===== src/rtl/mapu_mstream_pkg.sv =====
// Shared types for the MAPU matrix-stream transpose block.
package mapu_mstream_pkg;

    localparam int unsigned MAT_DIM = 3;
    localparam int unsigned ELEM_W  = 32;
    localparam int unsigned CNT_W   = 16;

    typedef logic [ELEM_W-1:0]    elem_t;
    typedef elem_t [MAT_DIM-1:0]  beat_t;   // one lane per row/column position
    typedef beat_t [MAT_DIM-1:0]  mat_t;    // mat[row][col]
    typedef logic [1:0]           idx_t;

    localparam idx_t LAST_IDX = idx_t'(MAT_DIM - 1);

endpackage


===== src/rtl/mapu_mstream_transpose_bank.sv =====
// One 3x3 matrix buffer: column-wise write, row- or column-wise read.
module mapu_mstream_transpose_bank
    import mapu_mstream_pkg::*;
(
    input  logic  sys_clk,
    input  logic  reset_n,
    input  logic  we,
    input  idx_t  col,
    input  beat_t wdata,
    input  idx_t  rd_idx,
    input  logic  byp,
    output beat_t rdata
);

    mat_t m;

    // Store an incoming column beat into column 'col'.
    always_ff @(posedge sys_clk or negedge reset_n) begin
        if (!reset_n) begin
            m <= '0;
        end else if (we) begin
            for (int unsigned r = 0; r < MAT_DIM; r++) begin
                m[idx_t'(r)][col] <= wdata[idx_t'(r)];
            end
        end
    end

    // Read row rd_idx (transpose) or column rd_idx (bypass, original order).
    always_comb begin
        rdata = '0;
        for (int unsigned k = 0; k < MAT_DIM; k++) begin
            rdata[idx_t'(k)] = byp ? m[idx_t'(k)][rd_idx] : m[rd_idx][idx_t'(k)];
        end
    end

endmodule


===== src/rtl/mapu_mstream_transpose.sv =====
// Ping-pong 3x3 transposer for the MAPU matrix stream: columns in, rows out.
module mapu_mstream_transpose
    import mapu_mstream_pkg::*;
#(
    parameter int unsigned DATA_WIDTH = ELEM_W
) (
    input  logic                  sys_clk,
    input  logic                  reset_n,
    input  logic                  cfg_bypass,
    input  logic                  ig_vld,
    output logic                  ig_rdy,
    input  logic [DATA_WIDTH-1:0] ig_r0,
    input  logic [DATA_WIDTH-1:0] ig_r1,
    input  logic [DATA_WIDTH-1:0] ig_r2,
    output logic                  eg_vld,
    input  logic                  eg_rdy,
    output logic [DATA_WIDTH-1:0] eg_r0,
    output logic [DATA_WIDTH-1:0] eg_r1,
    output logic [DATA_WIDTH-1:0] eg_r2,
    output logic [CNT_W-1:0]      mat_cnt
);

    logic             wr_bank, wr_bank_n;
    logic             rd_bank, rd_bank_n;
    idx_t             wr_col,  wr_col_n;
    idx_t             rd_row,  rd_row_n;
    logic [1:0]       full,    full_n;
    logic [1:0]       byp,     byp_n;
    logic [CNT_W-1:0] mat_cnt_n;
    logic             ig_rdy_n, eg_vld_n;
    logic             ig_fire, eg_fire;
    beat_t            wbeat;
    beat_t            bank_rd [2];
    beat_t            rd_beat;

    assign ig_fire = ig_vld && ig_rdy;
    assign eg_fire = eg_vld && eg_rdy;

    assign wbeat[0] = elem_t'(ig_r0);
    assign wbeat[1] = elem_t'(ig_r1);
    assign wbeat[2] = elem_t'(ig_r2);

    // Two banks: one fills while the other drains.
    for (genvar b = 0; b < 2; b++) begin : g_bank
        mapu_mstream_transpose_bank u_bank (
            .sys_clk (sys_clk),
            .reset_n (reset_n),
            .we      (ig_fire && (wr_bank == 1'(b))),
            .col     (wr_col),
            .wdata   (wbeat),
            .rd_idx  (rd_row),
            .byp     (byp[b]),
            .rdata   (bank_rd[b])
        );
    end

    // Egress lanes are a mux of the flopped bank storage.
    assign rd_beat = bank_rd[rd_bank];
    assign eg_r0   = DATA_WIDTH'(rd_beat[0]);
    assign eg_r1   = DATA_WIDTH'(rd_beat[1]);
    assign eg_r2   = DATA_WIDTH'(rd_beat[2]);

    // Pointer, full-flag and counter next state; ready/valid follow the new flags.
    always_comb begin
        wr_bank_n = wr_bank;
        wr_col_n  = wr_col;
        rd_bank_n = rd_bank;
        rd_row_n  = rd_row;
        full_n    = full;
        byp_n     = byp;
        mat_cnt_n = mat_cnt;

        if (ig_fire) begin
            if (wr_col == '0) begin
                byp_n[wr_bank] = cfg_bypass;
            end
            if (wr_col == LAST_IDX) begin
                full_n[wr_bank] = 1'b1;
                wr_bank_n       = ~wr_bank;
                wr_col_n        = '0;
            end else begin
                wr_col_n = wr_col + idx_t'(1);
            end
        end

        // Set and clear always hit different banks, so both apply.
        if (eg_fire) begin
            if (rd_row == LAST_IDX) begin
                full_n[rd_bank] = 1'b0;
                rd_bank_n       = ~rd_bank;
                rd_row_n        = '0;
                mat_cnt_n       = mat_cnt + CNT_W'(1);
            end else begin
                rd_row_n = rd_row + idx_t'(1);
            end
        end

        ig_rdy_n = ~full_n[wr_bank_n];
        eg_vld_n = full_n[rd_bank_n];
    end

    // State and handshake flops.
    always_ff @(posedge sys_clk or negedge reset_n) begin
        if (!reset_n) begin
            wr_bank <= 1'b0;
            rd_bank <= 1'b0;
            wr_col  <= '0;
            rd_row  <= '0;
            full    <= '0;
            byp     <= '0;
            mat_cnt <= '0;
            ig_rdy  <= 1'b1;
            eg_vld  <= 1'b0;
        end else begin
            wr_bank <= wr_bank_n;
            rd_bank <= rd_bank_n;
            wr_col  <= wr_col_n;
            rd_row  <= rd_row_n;
            full    <= full_n;
            byp     <= byp_n;
            mat_cnt <= mat_cnt_n;
            ig_rdy  <= ig_rdy_n;
            eg_vld  <= eg_vld_n;
        end
    end

endmodule


===== config.mk =====
export PLATFORM = asap7
export DESIGN_NAME = mapu_mstream_transpose
export DESIGN_NICKNAME = d
export VERILOG_FILES = /design/src/rtl/mapu_mstream_pkg.sv /design/src/rtl/mapu_mstream_transpose_bank.sv /design/src/rtl/mapu_mstream_transpose.sv
export SDC_FILE = /design/constraint.sdc
export NUM_CORES = 1
export LEC_CHECK = 0
export BUFFER_PORTS_ARGS = -buffer_cell BUFx2_ASAP7_75t_R
export CORE_AREA = 1 1 34.2 34.4
export CORNER = WC
export CTS_BUF_LIST = BUFx2_ASAP7_75t_R
export CTS_CLUSTER_DIAMETER = 30
export DETAILED_ROUTE_END_ITERATION = 16
export DIE_AREA = 0 0 35.2 35.4
export PLACE_DENSITY = 0.67
export SYNTH_ARGS = -nofsm -noshare
export SYNTH_HDL_FRONTEND = slang
export SYNTH_SLANG_ARGS = --single-unit

===== constraint.sdc =====
# times in ps, capacitances in fF
create_clock -name sys_clk -period 460 [get_ports sys_clk]
set_clock_uncertainty 10 [all_clocks]
set_input_delay 46 -clock sys_clk [delete_from_list [all_inputs] [get_ports sys_clk]]
set_output_delay 46 -clock sys_clk [all_outputs]
set_load 3 [all_outputs]

==> flow_summary.toml, run 1 <==
[power]
finalPower_uw = 8490
power_density_nw_per_um2 = 13480
switching_share_pct = 40.17
clock_power_share_pct = 8.9
total_switching_power_uw = 3411
pwr-share-seq_pct = 31.3
combinationalPowerShare_pct = 59.7
power.internal_uw = 5074
vdd_ir_drop_max_mv = 5.635
power.leakage_uw = 6.066

[layout]
drive_gt1_share_pct = 39.68
layout.cells.most_common_list = "BUFx2_ASAP7_75t_R (1013), AO21x1_ASAP7_75t_R (619), DFFASRHQNx1_ASAP7_75t_R (604), TIEHIx1_ASAP7_75t_R (604), NOR2x1_ASAP7_75t_R (525)"
area_delta_synth_final_pct = 28.38
fin_util_pct = 57.22
multi_input_area_um2 = 231.9
post_layout_nonfiller_instances = 5431
finish.net_count = 5140
fillers = 5769
final_common_cell = "BUFx2_ASAP7_75t_R"
area.sequential_um2 = 229.0
antenna_cells_inserted = 0

[setup_path]
critPathCaptureType = "output pin"
cp_data_arrival_time_ps = 655
setup.reg_to_reg.worst_slack_ps = -52
timing.critical_path.required_ps = 404
r2r.worst_path.cells = 7
criticalPathCategory = "register to output pin"
r2r-start = "rd_row[0]"
critical_path_peak_fanout = 6
timing.critical_path.from_type = "register"
r2r-end = "mat_cnt[14]"

[global_route]
grt-busiest-layer = "M2"
grt_first_pass_wirelength_um = 21330
grt_max_degree = 79
first_global_vias = 36224
globalRoute.totalOverflow = 0
grt_use_total_pct = 13.63
grt_use_m4_pct = 3.790
gr-usage-m3_pct = 27.89
grt_util_m2_pct = 32.77

[run_status]
status = "finished with violations"
violations = "setup timing"

[worst_hold_path]
timing.hold.worst_path_depth = 8
timing.hold.worst_endpoint = "g_bank[1].u_bank.m[271]"
min-delay-path-class = "input pin to register"
worst_hold_startpoint = "ig_r2[15]"

[routing]
first_pass_drt_iterations = 6
route.m4.wl_um = 2228
detail_route.iter0.violations = 1110
m3RoutedLength_um = 7311
wirelength_m2_um = 4873
drt-vias-per-instance = 7.759
wl_um = 14780
vias = 42137
wire_per_inst_um = 2.721
remaining_drc_errors = 0
antenna_left = 0

[floorplan]
row_count = 123
ioPinCount = 215
core_area_um2 = 1101
die-width_um = 35.20
die-area_um2 = 1246
die_span_y_um = 35.40
initial_core_util_pct = 44.57

[clock_tree]
max_root_sink_buffers = 3
insertion_delay_of_the_later_clocked_pin_in_the_worst_skew_pair_ps = 207
tritoncts_buffers = 110
clock-root-buffer = "BUFx2_ASAP7_75t_R"
clock_h_tree_levels = 3
tritoncts_num_sinks = 604
cts.clk_slew.worst_paths_ps = 45
tritoncts_clock_tree = "built"

[sta]
fin_crit_sh_pct = 154.6
grt_setup_unrepaired = "yes"
timing.final.crit_period_ps = 711.1
finalMaxSlewViolations = 0
final_critical_path_setup_slack_ps = -251.1
worst_slew_margin_rel_pct = 21.72
number_of_failing_hold_endpoints_at_the_final_stage = 0
setup_viol = 114
final.setup.tns_ps = -23516
timing.fmax_mhz = 1406
timing_worst_slew_pin_value_ps = 250.5

[yosys]
ys.warnings.count = 1
ys_types = 31
synthesis.instances = 3429
synth_seq_cells = 604
synthesis.area_per_instance_um2 = 0.1431
sequential_area_share_after_synthesis_pct = 46.66
syn_area_um2 = 490.7

[placed_design]
final_weighted_congestion_of_routability_driven_global_placement = 0.5884
estimated_wirelength_of_the_detail_placed_design_um = 9186
placed_cells = 4492
port_buffers = 214
worst_setup_timing_slack_at_the_placement_stage_ps = -33.88

[job]
drv_cap = 0
==> flip-flops by register name, summed over array words and instances (netlist names) <==
register,flops
full,2
eg_vld,1
ig_rdy,1
wr_col,2
byp,2
g_bank.u_bank.m,576
wr_bank,1
mat_cnt,16
rd_row,2
rd_bank,1
==> how the worst max path moves through the flow <==
| stage | startpoint | to | slack (ps) | cells after the start |
|---|---|---|---|---|
| after floorplan | rd_row[0] | eg_r2[26] | 12 | 8 |
| after global placement | rd_row[1] | eg_r1[27] | -34 | 7 |
| after detailed placement | rd_row[1] | eg_r1[27] | -34 | 7 |
| after CTS | rd_row[0] | eg_r2[10] | -253 | 9 |
| after global routing | rd_row[0] | eg_r0[9] | -293 | 9 |
| final | rd_row[0] | eg_r1[2] | -251 | 7 |
==> stage by stage <==
step / instance area [um2] / hold slack (ps)
after floorplan: 517.1 / -6.842
after global placement: 546.1 / 58.46
after detailed placement: 546.1 / 57.85
after CTS: 617.2 / 0.6706
after global routing: 630.0 / -1.286
final: 630.0 / 24.46
==> power groups by stage <==
stage / combinational (uW) / clock, uW / sequential [uW]
floorplan: 3490 / 0 / 2590
CTS: 4850 / 757 / 2650
global placement: 4420 / 0 / 2680
detailed placement: 4450 / 0 / 2670
finish: 5070 / 759 / 2660
global route: 5260 / 810 / 2690
==> cell families after synthesis <==
group,share of synthesized area [%]
other,0.008913
buffers and inverters,6.239
AO/OA/AOI/OAI,29.16
XOR/XNOR,0.4991
AND/OR/NAND/NOR,17.44
flip-flops,46.66
==> layout make-up <==
cell class / instances / area share (%)
clock buffers: 161 / 1.863
clock inverters: 35 / 0.3402
inverters: 159 / 1.173
multi-input cells: 2351 / 36.81
flip-flops and latches: 604 / 36.34
well taps: 308 / 1.426
tie cells: 604 / 4.193
repair buffers: 1209 / 17.85
==> worst max-delay path, cell delays in order (launching register included) <==
cell and delay [ps]:
DFFASRHQNx1_ASAP7_75t_R 111, BUFx6f_ASAP7_75t_R 48, BUFx4f_ASAP7_75t_R 36, AND2x6_ASAP7_75t_R 49
BUFx12f_ASAP7_75t_R 36, OA211x2_ASAP7_75t_R 55, OA33x2_ASAP7_75t_R 70, BUFx6f_ASAP7_75t_R 36
==> synthesized netlist by cell type <==
library cell / count / area, um2
AND4x2_ASAP7_75t_R: 1 / 0.1166
OA21x2_ASAP7_75t_R: 91 / 9.287
BUFx3_ASAP7_75t_R: 30 / 2.624
XNOR2x2_ASAP7_75t_R: 12 / 1.925
AOI22x1_ASAP7_75t_R: 34 / 4.957
OR4x1_ASAP7_75t_R: 7 / 0.7144
OA22x2_ASAP7_75t_R: 64 / 9.331
BUFx6f_ASAP7_75t_R: 2 / 0.2916
INVx1_ASAP7_75t_R: 156 / 6.823
XNOR2x1_ASAP7_75t_R: 3 / 0.5249
BUFx4f_ASAP7_75t_R: 2 / 0.2333
AO21x1_ASAP7_75t_R: 619 / 54.15
OA211x2_ASAP7_75t_R: 385 / 44.91
INVx2_ASAP7_75t_R: 2 / 0.1166
AND2x2_ASAP7_75t_R: 13 / 1.137
OR3x1_ASAP7_75t_R: 72 / 6.299
OR2x2_ASAP7_75t_R: 3 / 0.2624
BUFx5_ASAP7_75t_R: 1 / 0.1166
OR3x2_ASAP7_75t_R: 1 / 0.1021
DFFASRHQNx1_ASAP7_75t_R: 604 / 229.0
INVx3_ASAP7_75t_R: 1 / 0.07290
TIEHIx1_ASAP7_75t_R: 1 / 0.04374
AOI211x1_ASAP7_75t_R: 1 / 0.1750
NAND2x1_ASAP7_75t_R: 288 / 25.19
OR5x1_ASAP7_75t_R: 1 / 0.1166
NOR2x1_ASAP7_75t_R: 525 / 45.93
OAI21x1_ASAP7_75t_R: 134 / 15.63
AND4x1_ASAP7_75t_R: 1 / 0.1021
BUFx2_ASAP7_75t_R: 279 / 20.34
AND3x1_ASAP7_75t_R: 64 / 5.599
OA33x2_ASAP7_75t_R: 32 / 4.666
==> metal layers <==
metal,up-vias,share of wire [%]
M5,2,2.5
M4,373,15
M6,0,0.014
M1,14603,-
M2,23494,33
M7,-,0
M3,3665,49
==> timing repair <==
item,CTS,global route
setup buffers,13,41
setup endpoints to repair,120,206
hold buffers,618,49
gates resized for setup,243,137
pin swaps,34,35
endpoints found under the hold margin,1203,135
gates cloned,14,11
Power figures use the tool's default switching activity.
==> run 2: changes to the inputs <==
clock period = 750 ps   (was 460 ps; I/O delays follow)
==> run 2 against run 1 <==
Design area fell by 4.2%. The flow now finishes without violations. Via count fell by 2.3%. Routed wire length fell by 0.14%. Register-to-register slack improved by 160 ps. Worst hold slack improved by 4.1 ps. Largest cell class unchanged. Sequential share of layout area rose by 1.6 points. Die area did not move. Critical path depth rose by 1. Total power fell by 40%. Clock power fell by 39%. Largest power group unchanged. Combinational power fell by 41%. Sequential power fell by 39%.
==> flow_summary.toml, run 2 (synthesized netlist as in run 1, its figures left out) <==
[sta]
final_critical_path_setup_slack_ps = 10.68
fin_crit_sh_pct = 98.58
holdWs_ps = 28.52
worst_slew_margin_rel_pct = 6.638
finalMaxSlewViolations = 0
timing.fmax_mhz = 1353
grt_setup_unrepaired = "yes"
timing_worst_slew_pin_value_ps = 298.8
setup_viol = 0
timing.final.crit_period_ps = 739.3
number_of_failing_hold_endpoints_at_the_final_stage = 0

[routing]
m3RoutedLength_um = 7223
wirelength_m2_um = 4986
detail_route.iter0.violations = 1181
remaining_drc_errors = 0
wl_um = 14760
drt-vias-per-instance = 7.899
first_pass_drt_iterations = 5
wire_per_inst_um = 2.832
route.m4.wl_um = 2142
vias = 41160
antenna_left = 0

[layout]
largest_register = "g_bank.u_bank.m"
final_common_cell = "BUFx2_ASAP7_75t_R"
finish.net_count = 4920
antenna_cells_inserted = 0
largest_register_ff_count = 576
area_delta_synth_final_pct = 22.92
fillers = 5988
reg_top3 = "g_bank.u_bank.m x576, mat_cnt x16"
fin_util_pct = 54.79
layout.cells.most_common_list = "BUFx2_ASAP7_75t_R (981), AO21x1_ASAP7_75t_R (619), DFFASRHQNx1_ASAP7_75t_R (604), TIEHIx1_ASAP7_75t_R (604), NOR2x1_ASAP7_75t_R (523)"
drive_gt1_share_pct = 36.69

[setup_path]
timing.critical_path.from_type = "register"
worstPathCellList = "BUFx6f -> BUFx16f -> BUFx16f -> OR3x1 -> OA211x2 -> AO21x1 -> AOI22x1 -> BUFx3"
critical-path-max-stage-delay_ps = 107
timing.critical_path.required_ps = 665
crit_slowest_cell = "DFFASRHQNx1_ASAP7_75t_R"
critical_path_peak_fanout = 28
worst_path_most_repeated_cell = "BUFx16f_ASAP7_75t_R"
criticalPathCategory = "register to output pin"
critPathCaptureType = "output pin"
cp_data_arrival_time_ps = 654

[placed_design]
estimated_wirelength_of_the_detail_placed_design_um = 8130
port_buffers = 214
worst_setup_timing_slack_at_the_placement_stage_ps = 99.33
final_weighted_congestion_of_routability_driven_global_placement = 0.5787

[global_route]
grt_max_degree = 84
first_global_vias = 35449
grt_first_pass_wirelength_um = 21170
grt_use_total_pct = 13.59
globalRoute.totalOverflow = 0

[power]
combinationalPowerShare_pct = 58.7
switching_share_pct = 40.92
finalPower_uw = 5065
power_density_nw_per_um2 = 8397
power.leakage_uw = 5.457
vdd_ir_drop_max_mv = 4.181
clock_power_share_pct = 9.2
pwr-share-seq_pct = 32.1
total_switching_power_uw = 2073
power.internal_uw = 2987

[floorplan]
initial_core_util_pct = 44.57
die-width_um = 35.20
core_area_um2 = 1101
die_span_y_um = 35.40
die-area_um2 = 1246
row_count = 123
ioPinCount = 215

[clock_tree]
tritoncts_num_sinks = 604
insertion_delay_of_the_later_clocked_pin_in_the_worst_skew_pair_ps = 201
tritoncts_clock_tree = "built"
clock-root-buffer = "BUFx2_ASAP7_75t_R"
clock_h_tree_levels = 3
max_root_sink_buffers = 3
tritoncts_buffers = 112
cts.clk_slew.worst_paths_ps = 44

[worst_hold_path]
min-delay-path-class = "input pin to register"

[job]
drv_cap = 0

[run_status]
status = "finished clean"
==> run 2: cell types whose count changed in the layout (fill, tap and decap cells not counted), sizes merged <==
| cell | before | now |
|---|---|---|
| AND2 | 13 | 15 |
| BUF | 1370 | 1149 |
| INV | 194 | 193 |
==> run 2: routing by layer <==
layer	GRT usage, %	vias up	share of wire, %
M7	0.04419	-	0.034
M6	0	2	0.047
M5	2.539	11	2.7
M4	3.075	371	15
M3	27.74	3505	49
M2	33.23	23106	34
M1	-	14165	-
==> run 2: per-stage QoR <==
stage,cell area (um2),instances,setup TNS (ps)
6_report,603.2,5211,0
5_1_grt,603.2,5211,-1712
4_1_cts,594.3,5154,-45.62
3_5_place_dp,528.8,4341,0
3_3_place_gp,528.8,4341,0
2_1_floorplan,517.1,4032,0
==> run 2: layout make-up <==
cell class | instances | area [um2] | area share [%]
tie | 604 | 26.42 | 4.379
sequential | 604 | 229.0 | 37.96
timing repair buffer | 985 | 85.61 | 14.19
clock inverter | 34 | 2.012 | 0.3335
inverter | 159 | 7.246 | 1.201
tap | 308 | 8.981 | 1.489
clock buffer | 164 | 11.96 | 1.982
multi-input combinational | 2353 | 232.1 | 38.47
==> run 2: timing repair <==
action | CTS | global route
pin swaps | 3 | 26
setup endpoints to repair | 96 | 96
cloned | 21 | 12
setup buffers | 12 | 18
hold buffers | 583 | 27
hold endpoints to repair | 877 | 102
==> run 2: power by group through the flow <==
stage                     combinational [uW]  sequential, uW  clock (uW)
after CTS                               2840            1620         465
after global placement                  2590            1640           0
final                                   2970            1620         466
after floorplan                         2140            1590           0
after detailed placement                2610            1640           0
after global routing                    3090            1650         498
==> run 2: worst paths after layout <==
path,cells past startpoint,start,to,slack (ps)
max in group asynchronous,9,reset_n,g_bank[0].u_bank.m[239],450
min in group asynchronous,7,reset_n,g_bank[0].u_bank.m[156],30
max reg2reg,6,ig_rdy,g_bank[0].u_bank.m[86],110
min reg2reg,1,wr_col[1],wr_col[1],78
max,8,rd_row[1],eg_r0[0],11
min,7,ig_r1[17],g_bank[1].u_bank.m[145],29
==> run 2: worst max-delay path, delay by kind of cell, from the launching register on <==
| family | cells | cell delay, ps |
|---|---|---|
| flops | 1 | 107 |
| buf+inv | 4 | 164 |
| simple gates | 1 | 44 |
| compound gates | 3 | 119 |
==> run 3: changes to the inputs <==
ABC_AREA = 1   (was unset)
CORE_AREA = 1 1 37.3 33.9   (was 1 1 34.2 34.4)
DIE_AREA = 0 0 38.3 34.9   (was 0 0 35.2 35.4)
==> run 3 against run 2 <==
The flow now finishes with violations (setup timing). Register-to-register slack gained 14 ps. Cell count increased by 9.6%. First-iteration DRC count down 29%. Area after synthesis is 7.9% higher. Critical path type unchanged. Non-clock buffer count up 81. Clock-buffer cell count is 2 higher.
==> flow_summary.toml, run 3 <==
[routing]
wire_per_inst_um = 2.788
first_pass_drt_iterations = 4
antenna_left = 0
drt-vias-per-instance = 7.537
remaining_drc_errors = 0
vias = 43059
wl_um = 15930
detail_route.iter0.violations = 834

[layout]
largest_register = "g_bank.u_bank.m"
post_layout_nonfiller_instances = 5713
area_delta_synth_final_pct = 23.56
largest_register_ff_count = 576
fillers = 6248
finish.net_count = 5422
reg_top3 = "g_bank.u_bank.m x576, mat_cnt x16"
final_common_cell = "BUFx2_ASAP7_75t_R"
layout.cells.most_common_list = "BUFx2_ASAP7_75t_R (1030), NOR2x1_ASAP7_75t_R (886), OA21x2_ASAP7_75t_R (612)"
drive_gt1_share_pct = 37.65
antenna_cells_inserted = 0
fin_util_pct = 55.27

[global_route]
globalRoute.totalOverflow = 0
first_global_vias = 37443
grt_max_degree = 90
grt_first_pass_wirelength_um = 22240
grt_util_m2_pct = 30.18
grt_use_total_pct = 13.29
grt-busiest-layer = "M2"
gr-usage-m3_pct = 29.11
grt_use_m4_pct = 2.920

[yosys]
synthMostInstantiatedCell = "NOR2x1_ASAP7_75t_R"
synthesis.instances = 3842
synth_seq_cells = 604
sequential_area_share_after_synthesis_pct = 43.24
ys_dominant_reg_cell = "DFFASRHQNx1_ASAP7_75t_R"
synth.top_cells.by_count = "NOR2x1_ASAP7_75t_R (979), OA21x2_ASAP7_75t_R (612), DFFASRHQNx1_ASAP7_75t_R (604)"
synthArstFlopShare_pct = 100.0
ys_types = 30
synth_top_cell_area_share_pct = 43.24
syn_area_um2 = 529.5
ys.warnings.count = 1
synth_top_cells_by_area = "DFFASRHQNx1_ASAP7_75t_R (43%), NOR2x1_ASAP7_75t_R (16%), OA21x2_ASAP7_75t_R (12%), AO21x1_ASAP7_75t_R (8.8%), OAI21x1_ASAP7_75t_R (4.3%)"
synthesis.area_per_instance_um2 = 0.1378
post-synth-top-area-cell = "DFFASRHQNx1_ASAP7_75t_R"

[setup_path]
timing.critical_path.from_type = "register"
r2r-start = "wr_bank"
critical-path-max-stage-delay_ps = 108
setup.reg_to_reg.worst_slack_ps = 124
r2r.worst_path.cells = 6
crit_slowest_cell = "DFFASRHQNx1_ASAP7_75t_R"
worstPathCellList = "BUFx6f -> NAND2x2 -> BUFx12f -> BUFx16f -> NOR2x2 -> OAI21x1 -> AND3x1 -> AOI21x1 -> BUFx2"
r2r-end = "g_bank[1].u_bank.m[44]"
criticalPathCategory = "register to output pin"
cp_data_arrival_time_ps = 688
critical_path_peak_fanout = 24
timing.critical_path.required_ps = 665
critPathCaptureType = "output pin"

[sta]
grt_setup_unrepaired = "yes"
timing.fmax_mhz = 1294
timing_worst_slew_pin_value_ps = 314.7
timing.final.crit_period_ps = 772.9
final_critical_path_setup_slack_ps = -22.95
finalMaxSlewViolations = 0
fin_crit_sh_pct = 103.1
setup_viol = 15
worst_slew_margin_rel_pct = 1.657
number_of_failing_hold_endpoints_at_the_final_stage = 0

[placed_design]
estimated_wirelength_of_the_detail_placed_design_um = 9139
final_weighted_congestion_of_routability_driven_global_placement = 0.5748
placed_cells = 4752
port_buffers = 214
worst_setup_timing_slack_at_the_placement_stage_ps = 123.0

[worst_hold_path]
min-delay-path-class = "input pin to register"
worst_hold_startpoint = "ig_r2[31]"
timing.hold.worst_endpoint = "g_bank[0].u_bank.m[223]"
timing.hold.worst_path_depth = 7

[floorplan]
die_span_y_um = 34.90
row_count = 121
die-width_um = 38.30
ioPinCount = 215
core_area_um2 = 1184
initial_core_util_pct = 44.73
die-area_um2 = 1337

[power]
power.leakage_uw = 6.414
finalPower_uw = 5472
power_density_nw_per_um2 = 8364
vdd_ir_drop_max_mv = 3.935

[clock_tree]
insertion_delay_of_the_later_clocked_pin_in_the_worst_skew_pair_ps = 218
tritoncts_buffers = 112
clock-root-buffer = "BUFx2_ASAP7_75t_R"
tritoncts_clock_tree = "built"
tritoncts_num_sinks = 604
max_root_sink_buffers = 3
cts.clk_slew.worst_paths_ps = 41
clock_h_tree_levels = 3

[run_status]
violations = "setup timing"
status = "finished with violations"

[job]
drv_cap = 0
==> run 3: cell count changes in the layout (fill, tap and decap cells not counted), moves of 86 or more <==
cell,delta
AO21x1_ASAP7_75t_R,-89
NOR2x1_ASAP7_75t_R,+363
OA211x2_ASAP7_75t_R,-385
NOR2x2_ASAP7_75t_R,+94
OA21x2_ASAP7_75t_R,+521
NAND2x1_ASAP7_75t_R,-86
==> run 3: cell type report <==
class | instances | area [um2] | share of cell area [%]
Multi-Input combinational cell | 2777 | 271.6 | 41.51
Sequential cell | 604 | 229.0 | 34.99
Timing Repair Buffer | 1066 | 96.20 | 14.70
Tie cell | 604 | 26.42 | 4.038
Clock buffer | 166 | 12.10 | 1.850
Tap cell | 303 | 8.835 | 1.350
Inverter | 154 | 7.684 | 1.174
Clock inverter | 37 | 2.333 | 0.3565
Timing Repair inverter | 2 | 0.1604 | 0.02451
==> run 3: critical path, delay by kind of cell, from the launching register on <==
| family | cells | cell delay [ps] |
|---|---|---|
| buffers and inverters | 4 | 158 |
| AND/OR/NAND/NOR | 3 | 119 |
| AO/OA/AOI/OAI | 2 | 41 |
| flip-flops | 1 | 108 |
==> run 3: worst max-delay path by stage <==
stage          startpoint         to  slack, ps  cells after the start
3_5_place_dp    rd_row[1]   eg_r1[3]        123                      9
5_1_grt         rd_row[0]  eg_r1[11]        -67                      9
3_3_place_gp    rd_row[1]  eg_r0[29]        133                      8
4_1_cts            byp[0]   eg_r2[9]        -15                      8
2_1_floorplan   rd_row[0]  eg_r1[18]        270                      7
6_report        rd_row[0]  eg_r1[11]        -23                      9
==> run 3: power by group <==
group | switching [uW] | internal, uW | leakage, uW
clock | 299 | 183 | 0.187
combinational | 1660 | 1660 | 4.71
sequential | 382 | 1280 | 1.52
total | 2350 | 3120 | 6.41
==> run 3: kinds of logic after synthesis <==
logic type | Yosys count | share of synthesized area [%]
AOI/OAI and AO/OA | 1399 | 26.39
and+or+nand+nor | 1364 | 23.45
DFF | 604 | 43.24
buffers and inverters | 460 | 6.490
xor gates and xnor gates | 14 | 0.4240
other | 1 | 0.008260
==> run 3: routing by layer <==
layer | wire length [um] | vias up
M3 | 8276 | 3361
M1 | - | 15094
M2 | 5175 | 24245
M4 | 2077 | 352
M5 | 385 | 7
M6 | 13 | 0
M7 | 0 | -
==> run 3: timing repair <==
| item | in CTS | in global routing |
|---|---|---|
| gates cloned | 16 | 23 |
| pin swaps | 10 | 57 |
| hold buffers | 602 | 87 |
| endpoints found under the hold margin | 1203 | 326 |
| setup buffers | 18 | 13 |
| endpoints found under the setup margin | 96 | 96 |
==> run 3: per-stage QoR <==
stage               setup TNS [ps]  area, um2  hold WS [ps]
floorplan                        0      555.9         22.16
global placement                 0      563.6         86.52
detailed placement               0      563.6         85.99
CTS                         -129.7      632.6        0.4320
global route                 -3278      654.3        0.1084
finish                      -115.2      654.3         31.27
